<file path="config.mk">
export PLATFORM = ihp-sg13g2
export DESIGN_NAME = logic_gate_pipe_flat
export DESIGN_NICKNAME = d
export VERILOG_FILES = /design/src/rtl/logic_gate_pkg.sv /design/src/rtl/logic_gate_pipe_if.sv /design/src/rtl/logic_gate_pipe_stage.sv /design/src/rtl/logic_gate_pipe.sv /design/src/flat_wrapper.sv
export SDC_FILE = /design/constraint.sdc
export NUM_CORES = 1
export LEC_CHECK = 0
export ABC_AREA = 1
export BUFFER_PORTS_ARGS = -buffer_cell sg13g2_buf_4
export CORE_ASPECT_RATIO = 0.6
export CORE_MARGIN = 30
export CORE_UTILIZATION = 32
export DETAILED_ROUTE_END_ITERATION = 10
export PLACE_DENSITY_LB_ADDON = 0.05
export SLEW_MARGIN = 30
export SYNTH_ARGS = -nofsm -noshare
export SYNTH_HDL_FRONTEND = slang
export SYNTH_SLANG_ARGS = --single-unit
export TNS_END_PERCENT = 30
</file>
<file path="constraint.sdc">
create_clock -name clk -period 2.8 [get_ports clk]
set_input_delay 0.14 -clock clk [delete_from_list [all_inputs] [get_ports clk]]
set_output_delay 0.14 -clock clk [all_outputs]
set_load 0.01 [all_outputs]
</file>
<file path="src/rtl/logic_gate_pkg.sv">
// Shared types and the bitwise evaluation function
// for the pipelined logic unit.
package logic_gate_pkg;

  localparam int MAX_W = 64;

  typedef enum logic [2:0] {
    OP_NOT  = 3'b000,
    OP_BUF  = 3'b001,
    OP_AND  = 3'b010,
    OP_OR   = 3'b011,
    OP_NAND = 3'b100,
    OP_NOR  = 3'b101,
    OP_XOR  = 3'b110,
    OP_XNOR = 3'b111
  } op_e;

  // Operates at MAX_W; callers truncate to their width.
  function automatic logic [MAX_W-1:0] eval_op(
    input op_e              op,
    input logic [MAX_W-1:0] a,
    input logic [MAX_W-1:0] b
  );
    logic [MAX_W-1:0] r;
    r = '0;
    unique case (op)
      OP_NOT:  r = ~a;
      OP_BUF:  r = a;
      OP_AND:  r = a & b;
      OP_OR:   r = a | b;
      OP_NAND: r = ~(a & b);
      OP_NOR:  r = ~(a | b);
      OP_XOR:  r = a ^ b;
      OP_XNOR: r = ~(a ^ b);
    endcase
    return r;
  endfunction

endpackage

</file>
<file path="src/rtl/logic_gate_pipe_if.sv">
// Operand and result valid/ready bundle of the
// pipelined logic unit.
interface logic_gate_pipe_if
  import logic_gate_pkg::*;
#(
  parameter int WIDTH = 8,
  parameter int CNT_W = 16
);
  logic             in_valid;
  logic             in_ready;
  op_e              op;
  logic [WIDTH-1:0] a;
  logic [WIDTH-1:0] b;
  logic             out_valid;
  logic             out_ready;
  logic [WIDTH-1:0] z;
  logic [CNT_W-1:0] ops_done;

  modport master (
    output in_valid, op, a, b, out_ready,
    input  in_ready, out_valid, z, ops_done
  );

  modport slave (
    input  in_valid, op, a, b, out_ready,
    output in_ready, out_valid, z, ops_done
  );
endinterface

</file>
<file path="src/rtl/logic_gate_pipe_stage.sv">
// One valid/result register of the pipe; data is only
// replaced when a valid beat is loaded.
module pipe_stage #(
  parameter int WIDTH = 8
) (
  input  logic             clk,
  input  logic             rst_n,
  input  logic             i_load,
  input  logic             i_valid,
  input  logic [WIDTH-1:0] i_data,
  output logic             o_valid,
  output logic [WIDTH-1:0] o_data
);
  logic             r_valid;
  logic [WIDTH-1:0] r_data;

  always_ff @(posedge clk or negedge rst_n) begin
    if (!rst_n) begin
      r_valid <= 1'b0;
      r_data  <= '0;
    end else if (i_load) begin
      r_valid <= i_valid;
      if (i_valid) r_data <= i_data;
    end
  end

  assign o_valid = r_valid;
  assign o_data  = r_data;
endmodule

</file>
<file path="src/rtl/logic_gate_pipe.sv">
// WIDTH-bit bitwise logic unit with a STAGES-deep
// bubble-collapsing result pipeline and a done counter.
module logic_gate_pipe
  import logic_gate_pkg::*;
#(
  parameter int WIDTH  = 8,
  parameter int STAGES = 2,
  parameter int CNT_W  = 16
) (
  input logic         clk,
  input logic         rst_n,
  logic_gate_pipe_if.slave bus
);
  logic [STAGES-1:0] w_valid;
  logic [STAGES-1:0] w_adv;
  logic [STAGES-1:0] w_up_valid;
  logic [WIDTH-1:0]  w_data    [STAGES];
  logic [WIDTH-1:0]  w_up_data [STAGES];
  logic [WIDTH-1:0]  w_res;
  logic              w_tail;
  logic [CNT_W-1:0]  r_ops_done;

  assign w_res = WIDTH'(eval_op(bus.op,
                                MAX_W'(bus.a),
                                MAX_W'(bus.b)));

  // Stage k may load unless it and every stage
  // below it are full while the output is stalled.
  always_comb begin
    w_adv  = '0;
    w_tail = 1'b1;
    for (int k = STAGES - 1; k >= 0; k--) begin
      w_tail   = w_tail & w_valid[k];
      w_adv[k] = !w_tail || bus.out_ready;
    end
  end

  for (genvar k = 0; k < STAGES; k++) begin : g_stage
    if (k == 0) begin : g_head
      assign w_up_valid[k] = bus.in_valid;
      assign w_up_data[k]  = w_res;
    end else begin : g_body
      assign w_up_valid[k] = w_valid[k-1];
      assign w_up_data[k]  = w_data[k-1];
    end

    pipe_stage #(
      .WIDTH(WIDTH)
    ) u_stage (
      .clk    (clk),
      .rst_n  (rst_n),
      .i_load (w_adv[k]),
      .i_valid(w_up_valid[k]),
      .i_data (w_up_data[k]),
      .o_valid(w_valid[k]),
      .o_data (w_data[k])
    );
  end

  always_ff @(posedge clk or negedge rst_n) begin
    if (!rst_n) begin
      r_ops_done <= '0;
    end else if (bus.out_valid && bus.out_ready) begin
      r_ops_done <= r_ops_done + 1'b1;
    end
  end

  assign bus.in_ready  = w_adv[0];
  assign bus.out_valid = w_valid[STAGES-1];
  assign bus.z         = w_data[STAGES-1];
  assign bus.ops_done  = r_ops_done;
endmodule

</file>
<file path="src/flat_wrapper.sv">
// flat-port wrapper written by rule: the top's interface ports become plain ports
module logic_gate_pipe_flat import logic_gate_pkg::*;
#(
  parameter int WIDTH  = 8,
  parameter int STAGES = 2,
  parameter int CNT_W  = 16
)
  (clk, rst_n, bus_in_valid, bus_op, bus_a, bus_b, bus_out_ready, bus_in_ready, bus_out_valid, bus_z, bus_ops_done);
  logic_gate_pipe_if #(.WIDTH(WIDTH), .CNT_W(CNT_W)) bus_i ();
  input logic clk;
  input logic rst_n;
  input wire logic [$bits(bus_i.in_valid)-1:0] bus_in_valid;
  input wire logic [$bits(bus_i.op)-1:0] bus_op;
  input wire logic [$bits(bus_i.a)-1:0] bus_a;
  input wire logic [$bits(bus_i.b)-1:0] bus_b;
  input wire logic [$bits(bus_i.out_ready)-1:0] bus_out_ready;
  output wire logic [$bits(bus_i.in_ready)-1:0] bus_in_ready;
  output wire logic [$bits(bus_i.out_valid)-1:0] bus_out_valid;
  output wire logic [$bits(bus_i.z)-1:0] bus_z;
  output wire logic [$bits(bus_i.ops_done)-1:0] bus_ops_done;
  assign bus_i.in_valid = bus_in_valid;
  assign bus_i.op = bus_op;
  assign bus_i.a = bus_a;
  assign bus_i.b = bus_b;
  assign bus_i.out_ready = bus_out_ready;
  assign bus_in_ready = bus_i.in_ready;
  assign bus_out_valid = bus_i.out_valid;
  assign bus_z = bus_i.z;
  assign bus_ops_done = bus_i.ops_done;
  logic_gate_pipe #(.WIDTH(WIDTH), .STAGES(STAGES), .CNT_W(CNT_W)) u_core (.clk(clk), .rst_n(rst_n), .bus(bus_i));
endmodule
</file>
==> flow_summary.toml, run 1 <==
[status]
outcome = "complete, no violations"

[detailed_routing]
drt-metal2-wl_mm = 3.255
ant_nets = 0
viasPerCell = 5.585
metal3_length_mm = 3.422
drtIter0Drc = 73
drtPass1Iterations = 4
drc_errors = 0
wl_per_cell_um = 24.83
wl_metal4_um = 27
totalWireLength_mm = 6.705
dr_total_vias = 1508

[power]
power_density_nw_per_um2 = 328.6
power_leakage_nw = 369.6
max-vdd-ir-drop_mv = 3.906

[clocking]
cts_sinks = 34
htreeDepth = 3
cts_hold_buf = 0
worstSkewPairLatency_ps = 220
cts.path.max_buffers = 2
clk_pin_slew_ps = 40
post_cts.repair.setup_buffers = 0
ctsResizeCount = 0
cts_made_buffers = 9
clock-root-buffer = "buf_4"
cts_tree = "built"

[critical_path]
rrSetupSlack_ps = 1070
reg2reg_depth = 8
r2r-start = "u_core.g_stage[1].u_stage.o_valid$_DFFE_PN0P_"
cp-end-kind = "register"
required_ps = 2900
arrival_ps = 1830
worstSetupStartpointType = "register"
startpoint = "u_core.g_stage[1].u_stage.o_valid$_DFFE_PN0P_"
worst_r2r_endpoint = "u_core.bus.ops_done[14]$_DFFE_PN0P_"
worst-path-max-fanout = 5
critical_path_class = "register to register"
crit_path_end = "u_core.bus.ops_done[14]$_DFFE_PN0P_"

[timing]
rsz0062_at_grt = "false"
fin_crit_sh_pct = 61.76
maxSlewHeadroom_pct = 80.64
finalHoldViolations = 0
fin_ws_ps = 1071
finalSetupTns_ps = 0
fmax_ghz = 0.5783
setup_viol = 0
finClkSkew_ps = 3.121
drv_slew = 0
tightest_slew_ps = 485.5
worst_hold_slack_ps = 109.5
drv_fanout = 0
period_minus_slack_ps = 1729

[floorplan]
n_tap_cell = 0
initial_core_util_pct = 32.60
ioPinCount = 49
die_area_um2 = 25660
fp.dieW_um = 187.8
core_um2 = 9616
die_height_um = 136.7
rows = 20

[grt]
antenna_found_initial = 0
grt_overflow = 0
track_usage_pct = 3.809
grt_max_degree = 9
grt_pass1_wl_mm = 10.98
first_global_vias = 1656

[placed_design]
dpl.cell_count = 255
place_hpwl_mm = 5.492
io_buffers = 48
gp_congestion = 0.5204
pre_cts_slack_ps = 1071

[logic_synthesis]
synth_top_cells_by_count = "dfrbpq_1 (34), inv_1 (31), o21ai_1 (27)"
synth_seq_cells = 34
synthCells = 202
avgSynthCellArea_um2 = 15.52
synth_area_leaders = "dfrbpq_1 (53%), o21ai_1 (7.8%), nand2_1 (5.6%)"
yosysTopAreaCell = "dfrbpq_1"
ys.flop_type = "dfrbpq_1"
synth_top_area_share_pct = 53.13
ys_seq_area_share_pct = 53.13
synth_cell_types = 21
yosys_warnings = 1
yosysMostFrequentCell = "dfrbpq_1"
netlist_area_um2 = 3135
syn-num-nets = 225

[finish]
area_growth_pct = 28.59
nFillCells = 606
regArea_um2 = 1666
layout-drive-gt1-share_pct = 22.96
fin_util_pct = 41.92
n_antenna_cell = 0
final_cells = 270
nets = 289
multi_input_area_um2 = 1279

[min_path]
hold_class = "input port to register"
hp-start = "bus_out_ready"

[job]
maxCapViolations = 0
-- logic make-up (layout without fill, tap and decap cells) --
logic type / count (synthesis) / after routing / share of synthesized area [%]
compound gates: 43 / 43 / 12.73
xor+xnor: 10 / 10 / 4.630
buf+inv: 34 / 102 / 6.077
flops: 34 / 34 / 53.13
simple gates: 81 / 81 / 23.44
-- routing by layer --
metal	vias up	part of all wire (%)	GRT usage, %
Metal1	842	-	-
Metal2	655	49	8.627
Metal5	-	0	0
Metal3	11	51	6.833
Metal4	0	0.40	0
-- per-stage QoR --
| step | power, W | instance area (um^2) |
|---|---|---|
| finish | 0.001325 | 4032 |
| global route | 0.001393 | 4032 |
| CTS | 0.001346 | 4032 |
| detailed placement | 0.001103 | 3868 |
| global placement | 0.001107 | 3868 |
| floorplan | 0.0009396 | 3135 |
-- final cells by class --
cell class,instances,share of cell area [%]
Timing Repair Buffer,56,18.72
Sequential cell,34,41.31
Clock buffer,9,3.240
Multi-Input combinational cell,134,31.73
Inverter,31,4.185
Clock inverter,6,0.8101
-- sequential cells by signal, summed over array words and instances (netlist names) --
name,count
u_core.bus.ops_done,16
u_core.g_stage.u_stage.o_data,16
u_core.g_stage.u_stage.o_valid,2
-- how the worst min path moves through the flow --
| stage | to | slack (ps) | cells after the start |
|---|---|---|---|
| after floorplan | u_core.bus.ops_done[0]$_DFFE_PN0P_ | 240 | 0 |
| after global routing | u_core.g_stage[0].u_stage.o_valid$_DFFE_PN0P_ | 100 | 3 |
| final | u_core.bus.ops_done[1]$_DFFE_PN0P_ | 110 | 3 |
| after CTS | u_core.bus.ops_done[1]$_DFFE_PN0P_ | 100 | 3 |
| after detailed placement | u_core.bus.ops_done[15]$_DFFE_PN0P_ | 280 | 1 |
| after global placement | u_core.bus.ops_done[15]$_DFFE_PN0P_ | 280 | 1 |
-- power by group --
group	internal [W]	total [W]	switching, W
sequential	0.000783	0.000832	0.0000487
clock	0.000124	0.000238	0.000114
combinational	0.000138	0.000255	0.000116
-- critical path, stage by stage (launching register included) --
cell      delay, ps
dfrbpq_1        220
nand2_2          80
nor2_2          120
nand4_1         240
nor3_2          230
nand4_1         250
nor3_2          220
nand3_1         150
xnor2_1         110
-- cells in the final DEF (no fill, tap or decap), types with 3 or more instances in the layout --
cell and count:
a21oi_1 12, a22oi_1 3, buf_1 8, buf_4 57, dfrbpq_1 34, inv_1 37, nand2_1 24, nand3_1 17
nand3b_1 5, nor2_1 7, nor2b_1 7, nor3_1 5, nor4_1 8, o21ai_1 27, xnor2_1 7, xor2_1 3
Note: power is estimated with default switching activity, not from simulation.
==> run 2, diff against run 1 <==
==> constraint.sdc (replaced) <==
create_clock -name clk -period 1.7 [get_ports clk]
set_input_delay 0.085 -clock clk [delete_from_list [all_inputs] [get_ports clk]]
set_output_delay 0.085 -clock clk [all_outputs]
set_load 0.01 [all_outputs]
==> run 2 against run 1 <==
Compared with the run above: worst hold slack lost 52 ps; global-route usage shrank 0.17 points; flip-flop and latch count is the same; cell count grew 1.9%; combinational power grew 65%; largest cell class unchanged; highest routed layer unchanged.
==> flow_summary.toml, run 2 (synthesis results as in run 1) <==
[clocking]
clk_pin_slew_ps = 40
htreeDepth = 3
worstSkewPairLatency_ps = 220
cts_tree = "built"
cts_sinks = 34
clock-root-buffer = "buf_4"
cts_made_buffers = 9
cts.path.max_buffers = 2

[timing]
maxSlewHeadroom_pct = 80.80
fin_crit_sh_pct = 89.83
drv_fanout = 0
drv_slew = 0
tightest_slew_ps = 481.4
finalHoldViolations = 0
fmax_ghz = 0.6549
period_minus_slack_ps = 1527
worst_hold_slack_ps = 57.23
finalSetupTns_ps = 0
finClkSkew_ps = 3.273
setup_viol = 0
rsz0062_at_grt = "false"

[critical_path]
r2r-start = "u_core.g_stage[1].u_stage.o_valid$_DFFE_PN0P_"
worstSetupStartpointType = "register"
arrival_ps = 1630
startpoint = "u_core.g_stage[1].u_stage.o_valid$_DFFE_PN0P_"
worst-path-max-fanout = 5
required_ps = 1800
cp-end-kind = "register"
critical_path_class = "register to register"

[floorplan]
ioPinCount = 49
die_area_um2 = 25660
core_um2 = 9616
die_height_um = 136.7
initial_core_util_pct = 32.60
rows = 20
n_tap_cell = 0
fp.dieW_um = 187.8

[detailed_routing]
wl_metal4_um = 18
wl_per_cell_um = 24.27
metal3_length_mm = 3.510
dr_total_vias = 1503
drtPass1Iterations = 4
drt-metal2-wl_mm = 3.144
drc_errors = 0
ant_nets = 0
totalWireLength_mm = 6.674
viasPerCell = 5.465
top_layer = "Metal4"
drtIter0Drc = 47

[finish]
n_antenna_cell = 0
layout-drive-gt1-share_pct = 23.27
most-common-layout-cells = "buf_4 (58), inv_1 (37), dfrbpq_1 (34), o21ai_1 (27), nand2_1 (24)"
nets = 294
nFillCells = 600
area_growth_pct = 30.03
multi_input_area_um2 = 1279
regArea_um2 = 1666
fin_util_pct = 42.40
stdcell_area_um2 = 4077
final_common_cell = "buf_4"

[placed_design]
place_hpwl_mm = 5.461
io_buffers = 48
gp_congestion = 0.5201
postPlaceCellArea_um2 = 3899

[status]
outcome = "complete, no violations"

[grt]
track_usage_pct = 3.641
grt_max_degree = 9
grt_overflow = 0
grt_pass1_wl_mm = 10.20
first_global_vias = 1586
antenna_found_initial = 0

[power]
max-vdd-ir-drop_mv = 4.946
power_density_nw_per_um2 = 536.1
power_w = 0.002186
power_leakage_nw = 367.7

[min_path]
hold_class = "input port to register"
hp-start = "bus_out_ready"

[job]
maxCapViolations = 0
==> run 2: timing repair <==
| item | in CTS | in global routing |
|---|---|---|
| setup buffers | 0 | 1 |
| setup endpoints to repair | 0 | 3 |
| hold buffers | 0 | 0 |
| resized for setup | 0 | 0 |
==> run 2: final timing paths <==
path / endpoint / slack (ps) / cells after the start
worst max-delay path: u_core.bus.ops_done[14]$_DFFE_PN0P_ / 170 / 9
worst min-delay path: u_core.bus.ops_done[1]$_DFFE_PN0P_ / 60 / 3
worst max register to register: u_core.bus.ops_done[14]$_DFFE_PN0P_ / 170 / 9
worst min register to register: u_core.bus.ops_done[15]$_DFFE_PN0P_ / 280 / 1
max in group asynchronous: u_core.bus.ops_done[6]$_DFFE_PN0P_ / 1200 / 3
min in group asynchronous: u_core.bus.ops_done[9]$_DFFE_PN0P_ / 70 / 1
==> run 2: per-stage QoR <==
stage	setup slack, ps	cells
after floorplan	216.4	202
after global placement	164.7	259
after detailed placement	107.9	259
after CTS	74.99	274
after global routing	17.03	275
final	173.0	275
==> run 2: final cells by class <==
type / instances / share of cell area, %
clock buffer: 9 / 3.204
clock inverter: 6 / 0.8011
timing repair buffer: 61 / 19.63
sequential: 34 / 40.85
multi-input combinational: 134 / 31.38
inverter: 31 / 4.139
==> run 2: power breakdown <==
| part | switching, W | internal, W |
|---|---|---|
| Sequential | 0.0000783 | 0.00129 |
| Clock | 0.000190 | 0.000204 |
| Combinational | 0.000193 | 0.000230 |
==> run 2: critical path, stage by stage, from the launching register on <==
cell	delay, ps
dfrbpq_1	220
nand2_2	80
nor2_2	110
nand4_1	180
nor3_2	130
nand4_1	140
buf_4	110
nor3_2	150
nand3_1	160
xnor2_1	120
==> run 2: routing by layer <==
| layer | vias up | track usage [%] |
|---|---|---|
| Metal4 | 0 | 0 |
| Metal3 | 11 | 6.860 |
| Metal1 | 847 | - |
| Metal2 | 645 | 7.800 |
| Metal5 | - | 0 |
==> run 3, diff against run 2 <==
--- a/config.mk
+++ b/config.mk
@@ -15,5 +15,6 @@
 export SLEW_MARGIN = 30
 export SYNTH_ARGS = -nofsm -noshare
 export SYNTH_HDL_FRONTEND = slang
+export SYNTH_HIERARCHICAL = 1
 export SYNTH_SLANG_ARGS = --single-unit
 export TNS_END_PERCENT = 30
==> constraint.sdc (replaced) <==
create_clock -name clk -period 1.43 [get_ports clk]
set_input_delay 0.0715 -clock clk [delete_from_list [all_inputs] [get_ports clk]]
set_output_delay 0.0715 -clock clk [all_outputs]
set_load 0.01 [all_outputs]
==> run 3 against run 2 <==
Compared with the run above: worst setup slack lost 78 ps; register-to-register slack got worse by 80 ps; flip-flop and latch count unchanged; sequential share of layout area down 1.6 points; first-iteration DRC count up 26%; clock power grew 19%; wire length is 6.6% higher; via count rose by 8.3%; global-route usage is 0.13 points higher; area after synthesis rose by 7.5%; non-clock buffer count rose by 9; die area grew 4.6%; critical endpoint is now u_core/bus.ops_done[15]$_DFFE_PN0P_; largest power group unchanged.
==> flow_summary.toml, run 3 <==
[clocking]
cts.path.max_buffers = 2
cts_tree = "built"
cts_made_buffers = 9
clk_pin_slew_ps = 40
worstSkewPairLatency_ps = 220
clock-root-buffer = "buf_4"
cts_hold_buf = 0
htreeDepth = 3
cts_sinks = 34

[logic_synthesis]
synth_top_cells_by_count = "nand2_1 (43), dfrbpq_1 (34), inv_1 (28)"
avgSynthCellArea_um2 = 15.11
ys.flop_type = "dfrbpq_1"
synth_top_area_share_pct = 49.44
synth_cell_types = 22
yosysMostFrequentCell = "nand2_1"
yosys_warnings = 6
synth_area_leaders = "dfrbpq_1 (49%), nand2_1 (9.3%), nand3_1 (6.7%)"
syn-num-nets = 246
netlist_area_um2 = 3369
yosysTopAreaCell = "dfrbpq_1"
synthCells = 223
ys_seq_area_share_pct = 49.44
synth_seq_cells = 34

[floorplan]
ioPinCount = 49
core_um2 = 9979
fp.dieW_um = 192.5
die_height_um = 139.5
die_area_um2 = 26850
rows = 20
n_tap_cell = 0
initial_core_util_pct = 33.76

[timing]
rsz0062_at_grt = "true"
drv_slew = 0
worst_hold_slack_ps = 53.63
setup_viol = 0
tightest_slew_ps = 268.9
period_minus_slack_ps = 1335
fmax_ghz = 0.7493
fin_crit_sh_pct = 93.33
finClkSkew_ps = 4.095
finalHoldViolations = 0
drv_fanout = 0
maxSlewHeadroom_pct = 89.28

[finish]
n_antenna_cell = 0
nFillCells = 642
layout-drive-gt1-share_pct = 21.71
most-common-layout-cells = "buf_4 (57), nand2_1 (43), inv_1 (34), dfrbpq_1 (32), nand3_1 (25)"
nets = 323
final_cells = 304
area_growth_pct = 26.28
final_common_cell = "buf_4"

[grt]
antenna_found_initial = 0
track_usage_pct = 3.770
grt_overflow = 0
grt_pass1_wl_mm = 11.26
grt_max_degree = 9
first_global_vias = 1826

[detailed_routing]
drtPass1Iterations = 4
drtIter0Drc = 59
ant_nets = 0
wl_per_cell_um = 23.39
totalWireLength_mm = 7.112
dr_total_vias = 1627
drc_errors = 0
viasPerCell = 5.352

[status]
outcome = "complete, no violations"

[placed_design]
io_buffers = 48
dpl.cell_count = 288
gp_congestion = 0.4856
place_hpwl_mm = 5.944

[power]
power_density_nw_per_um2 = 603.2
max-vdd-ir-drop_mv = 7.168
power_leakage_nw = 377.2

[critical_path]
cpMaxStageDelayCell = "dfrbpq_1"
worstSetupStartpointType = "register"
critical_path_class = "register to register"
cp-end-kind = "register"
crit_chain = "nand2_2 -> nor2_2 -> nand3_1 -> nor3_2 -> nand4_1 -> nor3_2 -> nand3_1 -> xnor2_1"
worst-path-max-fanout = 4
slowest_delay_ps = 190
required_ps = 1530
arrival_ps = 1440

[job]
maxCapViolations = 0

[min_path]
hold_class = "input port to async pin"
## run 3: cell types whose count changed after synthesis, sizes merged, moves of 3 or more
cell	delta
a21oi	+3
nand2	+20
nand3	+8
a22oi	+4
nor4	-7
o21ai	-11
inv	-3
nor2b	-3
nor2	+15
## run 3: metrics by stage
| step | setup TNS [ps] | util [%] | power (W) | instance area [um^2] | worst slack [ps] |
|---|---|---|---|---|---|
| after floorplan | 0 | - | 0.001836 | 3369 | 26.20 |
| after global placement | 0 | 40.89 | 0.002128 | 4081 | 100.3 |
| after detailed placement | 0 | 40.89 | 0.002122 | 4081 | 50.80 |
| after CTS | 0 | 42.53 | 0.002602 | 4244 | 49.80 |
| after global routing | -63.68 | 42.64 | 0.002696 | 4255 | -32.13 |
| final | 0 | 42.64 | 0.002566 | 4255 | 95.36 |
## run 3: path summary, 6_finish.rpt
check,start,to,slack (ps),depth (start not counted)
max,u_core/g_stage[1].u_stage/o_valid$_DFFE_PN0P_,u_core/bus.ops_done[15]$_DFFE_PN0P_,100,8
min,rst_n,u_core/bus.ops_done[11]$_DFFE_PN0P_,50,1
max reg2reg,u_core/g_stage[1].u_stage/o_valid$_DFFE_PN0P_,u_core/bus.ops_done[15]$_DFFE_PN0P_,100,8
min reg2reg,u_core/bus.ops_done[15]$_DFFE_PN0P_,u_core/bus.ops_done[15]$_DFFE_PN0P_,280,1
max in group asynchronous,rst_n,u_core/bus.ops_done[2]$_DFFE_PN0P_,1080,2
min in group clk,bus_out_ready,u_core/bus.ops_done[0]$_DFFE_PN0P_,50,3
## run 3: final cells by class
type | instances | area, um^2 | area share, %
Multi-Input combinational cell | 157 | 1413 | 33.22
Clock buffer | 9 | 130.6 | 3.070
Inverter | 28 | 152.4 | 3.582
Clock inverter | 6 | 32.66 | 0.7676
Sequential cell | 34 | 1669 | 39.23
Timing Repair Buffer | 70 | 856.4 | 20.13
## run 3: worst max-delay path, delay by kind of cell, from the launching register on
family	cells	cell delay [ps]
xor+xnor	1	110
flops	1	190
simple gates	7	910
## run 3: logic make-up (layout without fill, tap and decap cells)
group | count (synthesis) | in the layout | synth area share [%]
compound gates | 39 | 39 | 11.03
xor+xnor | 9 | 9 | 3.878
buf+inv | 32 | 113 | 8.617
flops | 34 | 34 | 49.44
simple gates | 109 | 109 | 27.03
## run 3: repair_timing
action	4_1_cts	5_1_grt
resized for setup	0	2
setup buffers	0	1
hold endpoints to repair	0	0
setup endpoints to repair	0	5
## run 3: power breakdown
group          switching, W  internal [W]  total [W]
combinational      0.000238      0.000269   0.000507
clock              0.000228      0.000243   0.000471
sequential        0.0000738       0.00151    0.00159
## run 3: layer usage
layer   vias up  GRT usage [%]  routed length [um]
Metal3        9          6.969                3611
Metal2      695          8.205                3466
Metal4        0              0                  34
Metal1      923              -                   -
Metal5        -              0                   0
